File: src/rtl/seg_scan_ctrl.sv
// seg_scan_ctrl: time-multiplexed scan controller for NUM_DIGITS common-cathode
// 7-segment digits sharing one external hex decoder.
// - Double-buffered display value (shadow -> active) loaded through valid/ready;
//   the shadow value is promoted only on a frame boundary or while idle.
// - Each digit slot lasts TICK_DIV cycles; the first BLANK_CYCLES cycles keep
//   all digits dark so the decoder can settle on the next nibble (anti-ghosting).
// Optional build macro: LEADING_ZERO_BLANK_EN -- when defined, leading zero
// digits (index >= 1) stay dark; digit 0 is always shown.
module seg_scan_ctrl #(
   parameter int NUM_DIGITS   = 4,
   parameter int TICK_DIV     = 1000,
   parameter int BLANK_CYCLES = 50
) (
   input  logic                    clk,
   input  logic                    rst,
   input  logic                    enable,
   input  logic                    load_valid,
   output logic                    load_ready,
   input  logic [NUM_DIGITS*4-1:0] load_value,
   output logic [3:0]              dec_nibble,
   input  logic [6:0]              seg_in,
   output logic [6:0]              seg_out,
   output logic [NUM_DIGITS-1:0]   digit_en,
   output logic                    frame_done
);

   localparam int CW = $clog2(TICK_DIV);
   localparam int IW = $clog2(NUM_DIGITS);
   localparam int DW = NUM_DIGITS * 4;

   localparam logic [CW-1:0] CNT_LAST = CW'(TICK_DIV - 1);
   localparam logic [IW-1:0] IDX_LAST = IW'(NUM_DIGITS - 1);

   typedef enum logic [1:0] {
      ST_IDLE  = 2'd0,
      ST_BLANK = 2'd1,
      ST_SHOW  = 2'd2
   } state_t;

   // A slot starts blanked unless there are no blank cycles at all.
   localparam state_t SLOT_FIRST_ST = (BLANK_CYCLES == 0) ? ST_SHOW : ST_BLANK;

   state_t                state_r, state_nxt_s;
   logic [CW-1:0]         cnt_r, cnt_nxt_s;
   logic [IW-1:0]         idx_r, idx_nxt_s;
   logic                  frame_end_s;

   logic [DW-1:0]         active_r, active_nxt_s;
   logic [DW-1:0]         shadow_r, shadow_nxt_s;
   logic                  pending_r, pending_nxt_s;

   logic [NUM_DIGITS-1:0] lit_s;
   logic                  show_r, show_nxt_s;
   logic [NUM_DIGITS-1:0] digit_en_r, digit_en_nxt_s;
   logic [3:0]            nibble_r, nibble_nxt_s;
   logic                  frame_done_r;

   // State register of the scan FSM.
   always_ff @(posedge clk) begin
      if (rst) begin
         state_r <= ST_IDLE;
      end else begin
         state_r <= state_nxt_s;
      end
   end

   // Next-state logic: slot counter, digit index and frame-end detection.
   always_comb begin
      state_nxt_s = state_r;
      cnt_nxt_s   = cnt_r;
      idx_nxt_s   = idx_r;
      frame_end_s = 1'b0;
      if (!enable) begin
         state_nxt_s = ST_IDLE;
         cnt_nxt_s   = {CW{1'b0}};
         idx_nxt_s   = {IW{1'b0}};
      end else begin
         case (state_r)
            ST_IDLE: begin
               state_nxt_s = SLOT_FIRST_ST;
               cnt_nxt_s   = {CW{1'b0}};
               idx_nxt_s   = {IW{1'b0}};
            end
            ST_BLANK, ST_SHOW: begin
               if (cnt_r == CNT_LAST) begin
                  cnt_nxt_s   = {CW{1'b0}};
                  state_nxt_s = SLOT_FIRST_ST;
                  if (idx_r == IDX_LAST) begin
                     idx_nxt_s   = {IW{1'b0}};
                     frame_end_s = 1'b1;
                  end else begin
                     idx_nxt_s = idx_r + {{(IW-1){1'b0}}, 1'b1};
                  end
               end else begin
                  cnt_nxt_s = cnt_r + {{(CW-1){1'b0}}, 1'b1};
                  if ((int'(cnt_r) + 1) >= BLANK_CYCLES) begin
                     state_nxt_s = ST_SHOW;
                  end else begin
                     state_nxt_s = ST_BLANK;
                  end
               end
            end
            default: begin
               state_nxt_s = ST_IDLE;
               cnt_nxt_s   = {CW{1'b0}};
               idx_nxt_s   = {IW{1'b0}};
            end
         endcase
      end
   end

   // Double buffer: promote shadow at a frame end or while idle, else accept a new load.
   // Promotion needs pending=1 and capture needs pending=0, so they never collide.
   always_comb begin
      active_nxt_s  = active_r;
      shadow_nxt_s  = shadow_r;
      pending_nxt_s = pending_r;
      if (pending_r && (frame_end_s || (state_r == ST_IDLE))) begin
         active_nxt_s  = shadow_r;
         pending_nxt_s = 1'b0;
      end else if (load_valid && !pending_r) begin
         shadow_nxt_s  = load_value;
         pending_nxt_s = 1'b1;
      end else begin
         pending_nxt_s = pending_r;
      end
   end

`ifdef LEADING_ZERO_BLANK_EN
   // Digit visibility: a digit is dark when it and all higher digits are zero.
   always_comb begin
      logic nz_v;
      nz_v  = 1'b0;
      lit_s = {NUM_DIGITS{1'b0}};
      for (int i = NUM_DIGITS - 1; i >= 0; i--) begin
         nz_v     = nz_v | (active_nxt_s[4*i +: 4] != 4'h0);
         lit_s[i] = (i == 0) ? 1'b1 : nz_v;
      end
   end
`else
   // Digit visibility: every digit is displayed.
   always_comb begin
      lit_s = {NUM_DIGITS{1'b1}};
   end
`endif

   // Output logic: next values of the registered digit select, show flag and nibble.
   always_comb begin
      show_nxt_s     = 1'b0;
      digit_en_nxt_s = {NUM_DIGITS{1'b0}};
      nibble_nxt_s   = active_nxt_s[{idx_nxt_s, 2'b00} +: 4];
      if ((state_nxt_s == ST_SHOW) && lit_s[idx_nxt_s]) begin
         show_nxt_s     = 1'b1;
         digit_en_nxt_s = {{(NUM_DIGITS-1){1'b0}}, 1'b1} << idx_nxt_s;
      end else begin
         show_nxt_s     = 1'b0;
         digit_en_nxt_s = {NUM_DIGITS{1'b0}};
      end
   end

   // Datapath and output registers.
   always_ff @(posedge clk) begin
      if (rst) begin
         cnt_r        <= {CW{1'b0}};
         idx_r        <= {IW{1'b0}};
         active_r     <= {DW{1'b0}};
         shadow_r     <= {DW{1'b0}};
         pending_r    <= 1'b0;
         show_r       <= 1'b0;
         digit_en_r   <= {NUM_DIGITS{1'b0}};
         nibble_r     <= 4'h0;
         frame_done_r <= 1'b0;
      end else begin
         cnt_r        <= cnt_nxt_s;
         idx_r        <= idx_nxt_s;
         active_r     <= active_nxt_s;
         shadow_r     <= shadow_nxt_s;
         pending_r    <= pending_nxt_s;
         show_r       <= show_nxt_s;
         digit_en_r   <= digit_en_nxt_s;
         nibble_r     <= nibble_nxt_s;
         frame_done_r <= frame_end_s;
      end
   end

   // Segments pass through only while the current digit is being shown.
   assign seg_out    = seg_in & {7{show_r}};
   assign digit_en   = digit_en_r;
   assign dec_nibble = nibble_r;
   assign frame_done = frame_done_r;
   assign load_ready = ~pending_r;

endmodule

File: config.mk
export PLATFORM = ihp-sg13g2
export DESIGN_NAME = seg_scan_ctrl
export DESIGN_NICKNAME = d
export VERILOG_FILES = /design/src/rtl/seg_scan_ctrl.sv
export SDC_FILE = /design/constraint.sdc
export NUM_CORES = 1
export LEC_CHECK = 0
export ABC_CLOCK_PERIOD_IN_PS = 1600
export BUFFER_PORTS_ARGS = -buffer_cell sg13g2_buf_2
export CORE_ASPECT_RATIO = 1.5
export CORE_MARGIN = 20
export CORE_UTILIZATION = 45
export DETAILED_ROUTE_END_ITERATION = 6
export PLACE_DENSITY = 0.67
export SLEW_MARGIN = 25
export SYNTH_ARGS = -nofsm -noshare
export SYNTH_HDL_FRONTEND = slang
export SYNTH_SLANG_ARGS = --single-unit
export TNS_END_PERCENT = 1
File: constraint.sdc
create_clock -name clk -period 1.6 [get_ports clk]
set_input_delay 0.08 -clock clk [delete_from_list [all_inputs] [get_ports clk]]
set_output_delay 0.08 -clock clk [all_outputs]
set_load 0.01 [all_outputs]
==> summary.txt, run 1 <==
status = complete, no violations
Worst-Margin Slew = 0.3156 ns
drt pass-1 iters = 4
Sw Ratio = 14.17%
critical-path maximum fanout = 8
die area = 0.02075 mm2
cell-internal power = 2197 uW
Final Non-Filler Cells = 390
clock slew at reported path FFs = 0.05 ns
CTS Root Cell = buf_4
number of global-route vias before repair = 2,016
CTS Buffer Depth = 2
final RePlAce weighted congestion = 0.5286
Vias/cell = 5.131
switching power = 362.9 uW
diodes inserted = 0
core area = 0.01016 mm2
# port buffers = 43
total number of vias = 2,001
wire length on Metal2 = 4.916 mm
# fillers = 566
combinational share of power = 5.2%
post-synth top area share = 56.97%
final clock skew = 0.004334 ns
synth top area cells = dfrbpq_1 (57%), nand2_1 (8.0%), a21oi_1 (4.7%)
drt drc = 0
Synth Flop Type = dfrbpq_1
Final #Nets = 419
Iteration-0 DRC Markers = 83
power density over the cells = 438.0 mW/mm2
GRT Total Usage = 5.599%
final cycle utilization of the critical path = 90.64%
Critical Path RT = 1.70 ns
Sequential Power Share = 75.8%
share of cells above drive strength 1 = 14.62%
Tmin final = 1.450 ns
post-synth top area cell = dfrbpq_1
max-cap violation count = 0
worst skew pair latency = 0.23 ns
fmax = 689.5 MHz
CTS tree = done
commonest cells in the netlist = dfrbpq_1 (56), nand2_1 (53), a21oi_1 (25)
initial antenna violation count = 0
DP Worst Slack = 0.1303 ns
Hold Vio Cnt, Final = 0
WL/cell = 20.94 um
synth warn = 1
final setup fails = 0
min-delay worst type = in -> reg
Max rail drop VDD = 5.322 mV
cts bufs inserted = 9
# clock sinks = 56
Metal4 WL = 103 um
Detailed Place HPWL = 6.675 mm
largest net degree at the start of global routing = 9
Final ANT Viol Nets = 0
Tap Cells = 0
GR Overflow Total = 0
syn avg cell area = 18.04 um2
Slew Viols, Final = 0
top-count cell post-synth = dfrbpq_1
max-fanout violation count = 0
die width = 124.5 um
WHS = 0.01608 ns
Pleak = 0.2912 uW
crit path DAT = 1.55 ns
io pins = 44
WL Metal3 = 3.148 mm
Area growth, synth to finish = 21.36%
kind of critical path = reg -> reg
dpl cells = 373
total power = 2560 uW
Die H = 166.7 um
Initial Util = 47.39%
Post-Route WL = 8.168 mm
clock share of power = 19.0%
Seq/Total Area, Yosys = 56.97%
Final Worst Setup Slack = 0.1497 ns
# rows = 32
synth unique cells = 28
CP endpoint kind = register
Mapped Cells = 267
mapped cell area = 0.004815 mm2
slew margin rel. = 87.41%
number of synthesized register bits = 56
CP startpoint kind = register
first-pass GRT wire length = 13.08 mm
H-Tree Depth = 3
[cell families after synthesis]
kind of cell	count (synthesis)	synth area share (%)
buffers and inverters	16	3.693
DFF	56	56.97
xor gates and xnor gates	12	3.617
other	1	0.1507
and+or+nand+nor	124	21.67
AOI/OAI and AO/OA	46	9.377
muxes	12	4.522
[power by group through the flow]
stage | clock network [uW] | registers, uW | logic (uW)
after floorplan | 0 | 1960 | 86.3
after global placement | 0 | 1970 | 121
after detailed placement | 0 | 1970 | 123
after CTS | 508 | 1940 | 125
after global routing | 549 | 1940 | 151
final | 486 | 1940 | 133
[flip-flops by register name (all words and copies together), names as in the netlist]
register    flops
active_r       16
cnt_r          10
dec_nibble      4
digit_en        4
frame_done      1
idx_r           2
pending_r       1
shadow_r       16
state_r         2
[worst max-delay path, stage by stage (launching register included)]
cell      delay (ns)
dfrbpq_1        0.24
nand3_1         0.15
nor4_2          0.16
buf_2           0.13
a22oi_1         0.12
buf_1           0.19
mux2_1          0.18
o21ai_1         0.06
o21ai_1         0.09
[cell usage in the layout, fill, tap and decap left out, types with 7 or more instances in the layout]
master	Yosys	layout
nor2_1	16	16
buf_2	0	45
a21oi_1	25	24
mux2_1	12	12
and2_1	11	11
buf_1	8	19
a22oi_1	7	7
nand3_1	7	7
o21ai_1	9	9
dfrbpq_1	56	56
nor2b_1	17	17
buf_4	0	9
tiehi	1	56
nand2_1	53	53
[final cells by class]
type / instances / area [um2] / share of cell area [%]
inverter: 5 / 27.22 / 0.4657
tie: 56 / 406.4 / 6.954
multi-input combinational: 194 / 1892 / 32.38
timing repair buffer: 70 / 644.1 / 11.02
sequential: 56 / 2743 / 46.94
clock buffer: 9 / 130.6 / 2.235
[what timing repair did]
| item | 4_1_cts | 5_1_grt |
|---|---|---|
| hold endpoints to repair | 1 | 5 |
| endpoints found under the setup margin | 0 | 5 |
| hold buffers | 1 | 5 |
| resized for setup | 0 | 1 |
| setup buffers | 0 | 2 |
[final timing paths]
kind / end / from / slack [ns] / cells after the start
worst min register to register: shadow_r[13] / shadow_r[13] / 0.30 / 2
worst max-delay path: dec_nibble[2] / cnt_r[6] / 0.15 / 8
worst min-delay path: shadow_r[13] / load_value[13] / 0.02 / 3
worst max register to register: dec_nibble[2] / cnt_r[6] / 0.15 / 8
[through the flow]
stage | instance area (um2) | util [%] | TNS (ns)
3_3_place_gp | 5594 | 55.05 | 0
5_1_grt | 5844 | 57.52 | -0.004369
2_1_floorplan | 5215 | - | 0
4_1_cts | 5741 | 56.50 | 0
3_5_place_dp | 5594 | 55.05 | 0
6_report | 5844 | 57.52 | 0
[routing by layer]
layer / GRT usage (%) / share of wire, % / up-vias
Metal5: 0 / 0 / -
Metal4: 0 / 1.3 / 0
Metal3: 7.766 / 39 / 13
Metal2: 15.58 / 60 / 855
Metal1: - / - / 1133
Note: power is estimated with default switching activity, not from simulation.
==> inputs of run 2 (changes only) <==
--- a/config.mk
+++ b/config.mk
@@ -5,13 +5,15 @@
 export SDC_FILE = /design/constraint.sdc
 export NUM_CORES = 1
 export LEC_CHECK = 0
-export ABC_CLOCK_PERIOD_IN_PS = 1600
+export ABC_CLOCK_PERIOD_IN_PS = 1900
 export BUFFER_PORTS_ARGS = -buffer_cell sg13g2_buf_2
+export CELL_PAD_IN_SITES_DETAIL_PLACEMENT = 1
+export CELL_PAD_IN_SITES_GLOBAL_PLACEMENT = 1
 export CORE_ASPECT_RATIO = 1.5
 export CORE_MARGIN = 20
 export CORE_UTILIZATION = 45
 export DETAILED_ROUTE_END_ITERATION = 6
-export PLACE_DENSITY = 0.67
+export PLACE_DENSITY_LB_ADDON = 0.1
 export SLEW_MARGIN = 25
 export SYNTH_ARGS = -nofsm -noshare
 export SYNTH_HDL_FRONTEND = slang
==> constraint.sdc (replaced) <==
create_clock -name clk -period 1.9 [get_ports clk]
set_input_delay 0.095 -clock clk [delete_from_list [all_inputs] [get_ports clk]]
set_output_delay 0.095 -clock clk [all_outputs]
set_load 0.01 [all_outputs]
==> run 2 against run 1 <==
Cell area down 2.5%. Via count fell by 2.7%. Routed wire length rose by 4.3%. Core utilization shrank 1.4 points. Final cell count down 2.8%. Sequential power fell by 16%. Clock-buffer cell count stayed put. Hold slack improved by 0.0088 ns. Setup slack better by 0.21 ns. Fmax fell by 5.9%. Critical path type unchanged.
==> summary.txt, run 2 (synthesis results as in run 1) <==
Pleak = 0.2639 uW
critical-path maximum fanout = 8
CTS Buffer Depth = 2
final setup fails = 0
core area = 0.01016 mm2
share of cells above drive strength 1 = 14.25%
Detailed Place HPWL = 6.990 mm
Metal4 WL = 83 um
DP Worst Slack = 0.3830 ns
WL Metal3 = 2.937 mm
WL/cell = 22.47 um
wire length on Metal2 = 5.496 mm
Worst-Margin Slew = 0.3075 ns
hold-fix buffers at CTS = 0
post_cts resized = 0
most used cell, CP = o21ai_1
CP startpoint kind = register
final clock skew = 0.006022 ns
hold path cells = 3
kind of critical path = reg -> reg
CP endpoint kind = register
Final #Nets = 408
RSZ-0062 raised after global routing = no
# rows = 32
# clock sinks = 56
Tap Cells = 0
drt pass-1 iters = 4
largest net degree at the start of global routing = 9
crit path DAT = 1.65 ns
R2R depth = 7
most frequent cells in the layout = dfrbpq_1 (56), tiehi (56), nand2_1 (53)
Final Non-Filler Cells = 379
drt drc = 0
min-delay worst type = in -> reg
Slew Viols, Final = 0
biggest regs = active_r: 16 flops, shadow_r: 16 flops, cnt_r: 10 flops
H-Tree Depth = 3
Post-Route WL = 8.517 mm
status = complete, no violations
final RePlAce weighted congestion = 0.5107
final cycle utilization of the critical path = 81.09%
io pins = 44
number of global-route vias before repair = 2,049
max-fanout violation count = 0
Die H = 166.7 um
die area = 0.02075 mm2
fmax = 649.1 MHz
Initial Util = 47.39%
CTS tree = done
WHS = 0.02490 ns
Final ANT Viol Nets = 0
critical path's slowest cell = nor4_2
CP Cell Sequence = nand3_1 -> nor4_2 -> a22oi_1 -> buf_1 -> mux2_1 -> o21ai_1 -> o21ai_1
GR Overflow Total = 0
setup TNS = 0 ns
Area growth, synth to finish = 18.39%
Tmin final = 1.541 ns
Hold Vio Cnt, Final = 0
CP peak stage delay = 0.26 ns
Post-CTS Setup Inserts = 0
clock slew at reported path FFs = 0.05 ns
max-cap violation count = 0
# port buffers = 43
initial antenna violation count = 0
power density over the cells = 376.7 mW/mm2
CTS Root Cell = buf_4
Max rail drop VDD = 3.811 mV
total number of vias = 1,947
slew margin rel. = 87.74%
Critical Path RT = 2.01 ns
diodes inserted = 0
dpl cells = 370
first-pass GRT wire length = 13.54 mm
Vias/cell = 5.137
worst skew pair latency = 0.24 ns
Iteration-0 DRC Markers = 82
Final Worst Setup Slack = 0.3593 ns
die width = 124.5 um
cts bufs inserted = 9
GRT Total Usage = 5.836%
==> run 2: cell count changes in the layout (fill, tap and decap cells not counted) <==
cell and delta:
a21oi_1 +1, a21oi_2 -1, buf_1 -3, buf_2 -2
dlygate4sd3_1 -6
==> run 2: worst paths after layout <==
| check | startpoint | endpoint | slack [ns] |
|---|---|---|---|
| max reg2reg | cnt_r[0] | dec_nibble[3] | 0.36 |
| min reg2reg | shadow_r[10] | shadow_r[10] | 0.30 |
| min | load_value[10] | shadow_r[10] | 0.02 |
| max | cnt_r[0] | dec_nibble[3] | 0.36 |
==> run 2: through the flow <==
step	total power [uW]	area [um2]	utilization, %
after detailed placement	1762	5570	54.82
after CTS	2171	5701	56.11
after global routing	2222	5701	56.11
final	2148	5701	56.11
after global placement	1759	5570	54.82
after floorplan	1726	5215	-
==> run 2: layout make-up <==
| class | count | area (um2) |
|---|---|---|
| inverters | 5 | 27.22 |
| tie cells | 56 | 406.4 |
| flip-flops and latches | 56 | 2743 |
| fillers | 705 | 4460 |
| repair buffers | 59 | 506.2 |
| multi-input cells | 194 | 1887 |
| clock buffers | 9 | 130.6 |
==> run 2: critical path, delay by kind of cell, from the launching register on <==
kind | cells | cell delay, ns
mux | 1 | 0.19
compound gates | 3 | 0.33
simple gates | 2 | 0.42
buf+inv | 1 | 0.23
flops | 1 | 0.24
==> run 2: routing by layer <==
layer   global-route usage [%]  share of wire (%)
Metal2                   17.45                 65
Metal3                   7.171                 34
Metal4                       0               0.97
Metal5                       0                  0
==> run 2: power by group <==
group	switching, uW	internal [uW]	total, uW
logic	60.8	44.5	105
clock network	233	175	408
registers	10.5	1620	1630
total	304	1840	2150
==> inputs of run 3 (changes only) <==
--- a/config.mk
+++ b/config.mk
@@ -5,7 +5,7 @@
 export SDC_FILE = /design/constraint.sdc
 export NUM_CORES = 1
 export LEC_CHECK = 0
-export ABC_CLOCK_PERIOD_IN_PS = 1900
+export ABC_CLOCK_PERIOD_IN_PS = 1500
 export BUFFER_PORTS_ARGS = -buffer_cell sg13g2_buf_2
 export CELL_PAD_IN_SITES_DETAIL_PLACEMENT = 1
 export CELL_PAD_IN_SITES_GLOBAL_PLACEMENT = 1
==> constraint.sdc (replaced) <==
create_clock -name clk -period 1.5 [get_ports clk]
set_input_delay 0.075 -clock clk [delete_from_list [all_inputs] [get_ports clk]]
set_output_delay 0.075 -clock clk [all_outputs]
set_load 0.01 [all_outputs]
==> run 3 against run 2 <==
Die area unchanged. Non-clock buffer count up 18. Clock skew down 0.0023 ns. Setup slack worse by 0.28 ns. Fmax up 8.4%. Sequential cell count unchanged. Critical path depth unchanged. Critical endpoint is now dec_nibble[0].
==> summary.txt, run 3 (synthesis results as in run 1) <==
clock slew at reported path FFs = 0.05 ns
Critical Path RT = 1.61 ns
kind of critical path = reg -> reg
worst reg-to-reg setup slack = 0.08 ns
Hold Vio Cnt, Final = 0
Area growth, synth to finish = 23.51%
slew margin rel. = 88.07%
fmax = 703.7 MHz
diodes inserted = 0
io pins = 44
WHS = 0.01640 ns
core area = 0.01016 mm2
critical-path maximum fanout = 5
number of global-route vias before repair = 2,130
H-Tree Depth = 3
CTS Root Cell = buf_4
max-fanout violation count = 0
Worst R2R Start = cnt_r[6]
CTS tree = done
Post-DP Area = 0.005601 mm2
die area = 0.02075 mm2
final cycle utilization of the critical path = 94.74%
Pleak = 0.2509 uW
Finished Cell Area = 0.005948 mm2
final RePlAce weighted congestion = 0.5090
GR Util Metal2 = 18.54%
Detailed Place HPWL = 7.222 mm
largest net degree at the start of global routing = 9
wire length on Metal2 = 5.527 mm
Post-Route WL = 9.029 mm
CP startpoint kind = register
power density over the cells = 461.2 mW/mm2
# clock sinks = 56
Reg-to-Reg End = dec_nibble[0]
Final Non-Filler Cells = 397
DP Worst Slack = 0.08964 ns
share of cells above drive strength 1 = 14.61%
CP endpoint kind = register
initial antenna violation count = 0
Tmin final = 1.421 ns
worst skew pair latency = 0.23 ns
Final ANT Viol Nets = 0
R2R depth = 7
Max rail drop VDD = 6.651 mV
GR peak layer = Metal2
Final Worst Setup Slack = 0.07897 ns
final setup fails = 0
final clock skew = 0.003682 ns
Worst-Margin Slew = 0.2990 ns
cts bufs inserted = 9
Iteration-0 DRC Markers = 126
total number of vias = 2,071
GRT Metal4 Usage = 0.1334%
max-cap violation count = 0
Tap Cells = 0
Metal4 WL = 371 um
drt pass-1 iters = 4
CTS Buffer Depth = 2
# port buffers = 43
most frequent cells in the layout = dfrbpq_1 (56), tiehi (56), nand2_1 (53)
GR Overflow Total = 0
crit path DAT = 1.53 ns
GRT Total Usage = 6.140%
Final #Nets = 426
drt drc = 0
status = complete, no violations
worst setup path startpoint = cnt_r[6]
WL Metal3 = 3.130 mm
dpl cells = 374
biggest regs = active_r: 16 flops, shadow_r: 16 flops, cnt_r: 10 flops
Initial Util = 47.39%
first-pass GRT wire length = 14.10 mm
die width = 124.5 um
min-delay worst type = in -> reg
# rows = 32
Slew Viols, Final = 0
WL/cell = 22.74 um
Vias/cell = 5.217
Metal3 usage = 7.307%
Die H = 166.7 um
crit path to = dec_nibble[0]
[run 3: critical path, stage by stage, from the launching register on]
cell	delay, ns
dfrbpq_1	0.24
nand3_1	0.13
nor4_2	0.25
buf_1	0.13
a21o_1	0.14
nand2_1	0.13
a221oi_1	0.17
nand2b_1	0.11
[run 3: timing repair]
item / CTS / global route
resized for setup: 0 / 3
hold endpoints to repair: 7 / 4
hold buffers: 7 / 4
setup buffers: 0 / 3
setup endpoints to repair: 0 / 4
[run 3: cell type report]
type / instances / area, um2
Inverter: 5 / 27.22
Clock buffer: 9 / 130.6
Sequential cell: 56 / 2743
Fill cell: 684 / 4213
Tie cell: 56 / 406.4
Timing Repair Buffer: 77 / 747.5
Multi-Input combinational cell: 194 / 1892
[run 3: stage by stage]
stage	utilization, %	power, uW	TNS (ns)
detailed placement	55.13	2232	0
CTS	57.54	2758	0
global route	58.54	2826	-0.002116
finish	58.54	2743	0
global placement	55.13	2228	0
floorplan	-	2186	0
[run 3: power breakdown]
group | internal, uW | switching, uW | total (uW)
clock | 221 | 298 | 519
sequential | 2060 | 12.7 | 2070
combinational | 73.6 | 80.9 | 155
[run 3: worst min path at each step]
stage / slack (ns) / end / startpoint / cells past startpoint
after CTS: 0.00007 / shadow_r[14] / load_value[14] / 3
after detailed placement: 0.25 / shadow_r[7] / load_value[7] / 3
after global placement: 0.24 / shadow_r[11] / load_value[11] / 3
after global routing: 0.001 / shadow_r[12] / load_value[12] / 3
final: 0.02 / shadow_r[12] / load_value[12] / 3
after floorplan: 0.18 / shadow_r[0] / load_value[0] / 2
[run 3: per-layer routing]
layer / part of all wire (%) / vias up
Metal2: 61 / 878
Metal5: 0 / -
Metal4: 4.1 / 0
Metal3: 35 / 41
Metal1: - / 1152
